**src/rtl/traffic_request_conditioner.sv**
```systemverilog
// Synchronises, debounces and edge-detects the walk button and vehicle sensor,
// holding sticky requests until acknowledged. Optional walk lockout: WALK_LOCKOUT_EN.
module traffic_request_conditioner #(
  parameter int unsigned TICK_DIV      = 50000,
  parameter int unsigned DEB_CYCLES    = 8,
  parameter int unsigned LOCKOUT_TICKS = 64
) (
  input  logic       clk,
  input  logic       reset,
  input  logic       walk_btn,
  input  logic       sensor_in,
  input  logic       walk_ack,
  input  logic       sensor_ack,
  output logic       walk_req,
  output logic       sensor_req,
  output logic       sensor_level,
  output logic [3:0] press_cnt,
  output logic       tick
);

  localparam int unsigned DIV_W = (TICK_DIV > 1) ? $clog2(TICK_DIV) : 1;
  localparam int unsigned CNT_W = (DEB_CYCLES > 1) ? $clog2(DEB_CYCLES + 1) : 1;
  localparam logic [DIV_W-1:0] DIV_LAST = DIV_W'(TICK_DIV - 1);
  localparam logic [CNT_W-1:0] DEB_LAST = CNT_W'(DEB_CYCLES - 1);

  localparam int unsigned WALK = 0;
  localparam int unsigned SENS = 1;

  localparam logic [0:0] IDLE = 1'b0;
  localparam logic [0:0] PEND = 1'b1;

  logic [1:0]       raw;
  logic [1:0]       ack;
  logic [1:0]       sync1;
  logic [1:0]       sync2;
  logic [1:0]       db;
  logic [1:0]       db_q;
  logic [1:0]       rise;
  logic [1:0]       fsm_rise;
  logic [1:0]       state;
  logic [1:0]       state_next;
  logic [CNT_W-1:0] deb_cnt [2];
  logic [DIV_W-1:0] div;
  logic [DIV_W-1:0] div_next;

  assign raw = {sensor_in, walk_btn};
  assign ack = {sensor_ack, walk_ack};

  always_ff @(posedge clk or negedge reset) begin
    if (!reset) begin
      sync1 <= '0;
      sync2 <= '0;
    end else begin
      sync1 <= raw;
      sync2 <= sync1;
    end
  end

  // tick is registered from the next divider value so it is high exactly
  // while div sits at its last count (every cycle when TICK_DIV is 1).
  always_comb begin
    div_next = '0;
    if (div != DIV_LAST)
      div_next = DIV_W'(div + 1'b1);
  end

  always_ff @(posedge clk or negedge reset) begin
    if (!reset) begin
      div  <= '0;
      tick <= 1'b0;
    end else begin
      div  <= div_next;
      tick <= (div_next == DIV_LAST);
    end
  end

  always_ff @(posedge clk or negedge reset) begin
    if (!reset) begin
      db <= '0;
      for (int unsigned i = 0; i < 2; i++)
        deb_cnt[i] <= '0;
    end else if (tick) begin
      for (int unsigned i = 0; i < 2; i++) begin
        if (sync2[i] != db[i]) begin
          if (deb_cnt[i] == DEB_LAST) begin
            db[i]      <= sync2[i];
            deb_cnt[i] <= '0;
          end else begin
            deb_cnt[i] <= CNT_W'(deb_cnt[i] + 1'b1);
          end
        end else begin
          deb_cnt[i] <= '0;
        end
      end
    end
  end

  always_ff @(posedge clk or negedge reset) begin
    if (!reset)
      db_q <= '0;
    else
      db_q <= db;
  end

  assign rise = db & ~db_q;

`ifdef WALK_LOCKOUT_EN
  localparam int unsigned LK_W = (LOCKOUT_TICKS > 0) ? $clog2(LOCKOUT_TICKS + 1) : 1;

  logic [LK_W-1:0] lock_cnt;

  // Loaded on the acknowledge edge, so a rise coinciding with ack still re-arms.
  always_ff @(posedge clk or negedge reset) begin
    if (!reset)
      lock_cnt <= '0;
    else if (state[WALK] == PEND && ack[WALK])
      lock_cnt <= LK_W'(LOCKOUT_TICKS);
    else if (tick && lock_cnt != '0)
      lock_cnt <= LK_W'(lock_cnt - 1'b1);
  end

  assign fsm_rise = {rise[SENS], rise[WALK] & (lock_cnt == '0)};
`else
  logic unused_lockout;

  assign unused_lockout = ^LOCKOUT_TICKS;
  assign fsm_rise       = rise;
`endif

  always_comb begin
    state_next = state;
    for (int unsigned i = 0; i < 2; i++) begin
      case (state[i])
        IDLE:    if (fsm_rise[i]) state_next[i] = PEND;
        default: if (ack[i] && !fsm_rise[i]) state_next[i] = IDLE;
      endcase
    end
  end

  always_ff @(posedge clk or negedge reset) begin
    if (!reset)
      state <= {IDLE, IDLE};
    else
      state <= state_next;
  end

  assign walk_req     = (state[WALK] == PEND);
  assign sensor_req   = (state[SENS] == PEND);
  assign sensor_level = db[SENS];

  always_ff @(posedge clk or negedge reset) begin
    if (!reset)
      press_cnt <= '0;
    else if (rise[WALK] && press_cnt != 4'hF)
      press_cnt <= press_cnt + 4'd1;
  end

endmodule

```
**config.mk**
```make
export PLATFORM = asap7
export DESIGN_NAME = traffic_request_conditioner
export DESIGN_NICKNAME = d
export VERILOG_FILES = /design/src/rtl/traffic_request_conditioner.sv
export SDC_FILE = /design/constraint.sdc
export NUM_CORES = 1
export LEC_CHECK = 0
export BUFFER_PORTS_ARGS = -buffer_cell BUFx4_ASAP7_75t_R
export CAP_MARGIN = 0
export CORE_UTILIZATION = 59
export CORNER = BC
export DETAILED_ROUTE_END_ITERATION = 6
export HOLD_SLACK_MARGIN = 10.0
export MAX_ROUTING_LAYER = M5
export PLACE_DENSITY_LB_ADDON = 0.2
export SLEW_MARGIN = 30
export SYNTH_ARGS = -nofsm -noshare
export SYNTH_HDL_FRONTEND = slang
export SYNTH_SLANG_ARGS = --single-unit
```
**constraint.sdc**
```tcl
# times in ps, capacitances in fF
create_clock -name clk -period 245 [get_ports clk]
set_input_delay 49 -clock clk [delete_from_list [all_inputs] [get_ports clk]]
set_output_delay 49 -clock clk [all_outputs]
set_load 3 [all_outputs]
```
==> metrics.md <==
| Metric | Value |
|---|---|
| LEAKAGE | 14.8 nW |
| Hold path endpoint | sync1[0]$_DFF_PN0_ |
| Clk slew on worst S/H paths | 24 ps |
| Worst path max stage delay | 59 ps |
| Commonest non-fill, non-tap cells in the layout | DFFASRHQNx1, TIEHIx1, INVx1 |
| Rel. slew slack | 76.7% |
| Crit. End Element | flop |
| Clk sinks | 39 |
| Min cycle time layout | 220 ps |
| Top Ports | 14 |
| Synthesized area | 26.6 um^2 |
| Final Routed Wirelength | 406 um |
| Reg-to-reg startpoint | div[4]$_DFF_PN0_ |
| Sequential element share of the synthesized area | 55.6% |
| Critical path class | flop to flop |
| TritonRoute pass-1 iters | 3 |
| Data required, critical path | 270 ps |
| Clock Path Buffers | 2 |
| Congestion Overflow GR | 0 |
| Starting density of the core | 61.8% |
| Share of post-route cells with drive strength above 1 | 23.5% |
| Final Max Slew Viols | 0 |
| Max frequency | 4540 MHz |
| R2r endpoint | div[15]$_DFF_PN0_ |
| Vias | 1687 |
| RSZ-0062 raised after global routing | no |
| PortBufs | 13 |
| Worst-skew pair later-pin latency | 38 ps |
| Post-route ant nets | 0 |
| Worst vdd ir | 2.48 mV |
| Nets@finish | 231 |
| # H-tree levels | 2 |
| Clock Skews | 3.37 ps |
| Width of the die | 8.72 um |
| Max-Cap Viols | 0 |
| Number of global-route vias before repair | 1576 |
| Synth warn | 1 |
| Max stage delay cell, worst path | DFFASRHQNx1 |
| Die area | 76.0 um^2 |
| Avg WL per Cell | 1.48 um |
| Min-delay worst type | input pin to flop |
| Initial DRC count | 2 |
| Largest net degree at the start of global routing | 40 |
| Clock root buffer | BUFx2 |
| Cells along the critical path | OR3x1 > OR4x2 > OR5x1 > XOR2x2 > AND2x2 |
| CP Max Fanout | 5 |
| Area Growth Syn to Fin | 20.2% |
| Global-route usage over all layers | 9.14% |
| Final hold vios | 0 |
| Die Span Y | 8.72 um |
| Syn avg cell area | 0.162 um^2 |
| Slew @ Worst Pin | 74.4 ps |
| DRC Markers | 0 |
| Final Cycle Share | 90.0% |
| Post-CTS Resized | 0 |
| Core Region | 43.0 um^2 |
| Fin util | 74.3% |
| Critical Path AT | 245 ps |
| R2R Setup Slk | 25 ps |
| Final HPWL DP | 310 um |
| Synth cell types | 25 |
| First-pass GRT wire length | 686 um |
| CTS tree | built |
| Hold Path Cell Cnt | 1 |
| Yosys reg bits | 39 |
| Outcome | complete, no violations |
| # diodes | 0 |
| Hold Crit Start | walk_btn |
| Setup crit start kind | flop |
| Drt via density | 6.16 |
| Final GP Congestion | 0.610 |
| Num CTS Buffers | 5 |
| Final setup fails | 0 |
| Cell Pwr Density | 9370 nW/um^2 |
| Synth Instances | 164 |
| Setup TNS | 0 ps |
| Core Rows | 24 |
| Worst R2R Path Depth | 5 |
-- power by group --
part	internal (W)	switching, W
logic	0.00000375	0.0000122
clock network	0.0000692	0.0000724
registers	0.000142	0.000000655
-- routing by layer --
metal,wire length [um],part of all wire [%],track usage [%],vias up
M2,142,35,13.9,953
M6,0,0,-,0
M5,11,2.7,2.53,0
M3,223,55,15.3,87
M4,29,7.1,2.52,15
M7,0,0,-,-
M1,-,-,-,632
-- metrics by stage --
stage	setup WS (ps)	hold WS, ps	instances	instance area, um^2	power, W
after floorplan	17.8	30.8	202	28.3	0.000155
after global placement	33.7	31.0	265	31.1	0.000162
after detailed placement	30.5	31.4	265	31.1	0.000162
after CTS	26.3	11.3	273	31.9	0.000303
after global routing	19.9	10.0	274	32.0	0.000310
final	24.5	13.0	274	32.0	0.000300
-- what timing repair did --
item,4_1_cts,5_1_grt
endpoints found under the hold margin,0,1
hold buffers,0,1
setup buffers,0,0
setup endpoints to repair,0,0
-- flip-flops by register name, indices dropped and copies added, names as in the netlist, 2 cells and up --
name,count
div,16
deb_cnt,8
press_cnt,4
db,2
db_q,2
state,2
sync1,2
sync2,2
-- cells by family (layout without fill, tap and decap cells) --
group | count (synthesis) | after routing | share of synthesized area [%]
AO/OA/AOI/OAI | 25 | 25 | 10.1
other | 1 | 39 | 0.164
XOR/XNOR | 13 | 13 | 7.84
buffers and inverters | 30 | 54 | 5.42
flip-flops | 39 | 39 | 55.6
AND/OR/NAND/NOR | 56 | 56 | 20.9
-- worst max-delay path by stage --
stage                           from                 to  depth (start not counted)  slack (ps)
global route        div[2]$_DFF_PN0_  div[15]$_DFF_PN0_                          5          20
global placement    div[4]$_DFF_PN0_  div[15]$_DFF_PN0_                          5          34
CTS                 div[4]$_DFF_PN0_  div[15]$_DFF_PN0_                          5          26
finish              div[4]$_DFF_PN0_  div[15]$_DFF_PN0_                          5          25
detailed placement  div[4]$_DFF_PN0_  div[15]$_DFF_PN0_                          5          31
floorplan           div[0]$_DFF_PN0_  div[15]$_DFF_PN0_                          6          18
-- cell type report --
cell class | count | area [um^2]
Inverter | 28 | 1.22
Tap cell | 48 | 1.40
Sequential cell | 39 | 14.8
Multi-Input combinational cell | 94 | 10.3
Tie cell | 39 | 1.71
Fill cell | 214 | 11.1
Clock buffer | 8 | 0.787
Timing Repair Buffer | 18 | 1.75
-- synthesized netlist by cell type --
library cell | instances | share of area, %
XNOR2x2 | 4 | 2.4
OR3x1 | 7 | 2.3
BUFx6f | 1 | 0.55
INVx1 | 28 | 4.6
BUFx2 | 1 | 0.27
AO22x1 | 1 | 0.49
TIEHIx1 | 1 | 0.16
XOR2x2 | 9 | 5.4
AO21x1 | 12 | 3.9
OR4x2 | 2 | 0.88
AND2x2 | 7 | 2.3
DFFASRHQNx1 | 39 | 56
AOI21x1 | 3 | 1.3
AND5x2 | 1 | 1.1
AND4x1 | 4 | 1.5
OR2x4 | 1 | 0.44
NAND2x1 | 4 | 1.3
OR4x1 | 6 | 2.3
AND3x1 | 10 | 3.3
OA21x2 | 1 | 0.38
OR5x1 | 5 | 2.2
OAI21x1 | 6 | 2.6
AOI211x1 | 2 | 1.3
NOR2x1 | 7 | 2.3
OR3x4 | 2 | 0.99
-- worst max-delay path: cells and delay by family (launching register included) --
| family | cells | cell delay [ps] |
|---|---|---|
| XOR/XNOR | 1 | 26 |
| flip-flops | 1 | 59 |
| AND/OR/NAND/NOR | 4 | 121 |
No activity file was read; power rests on OpenSTA's default activity.
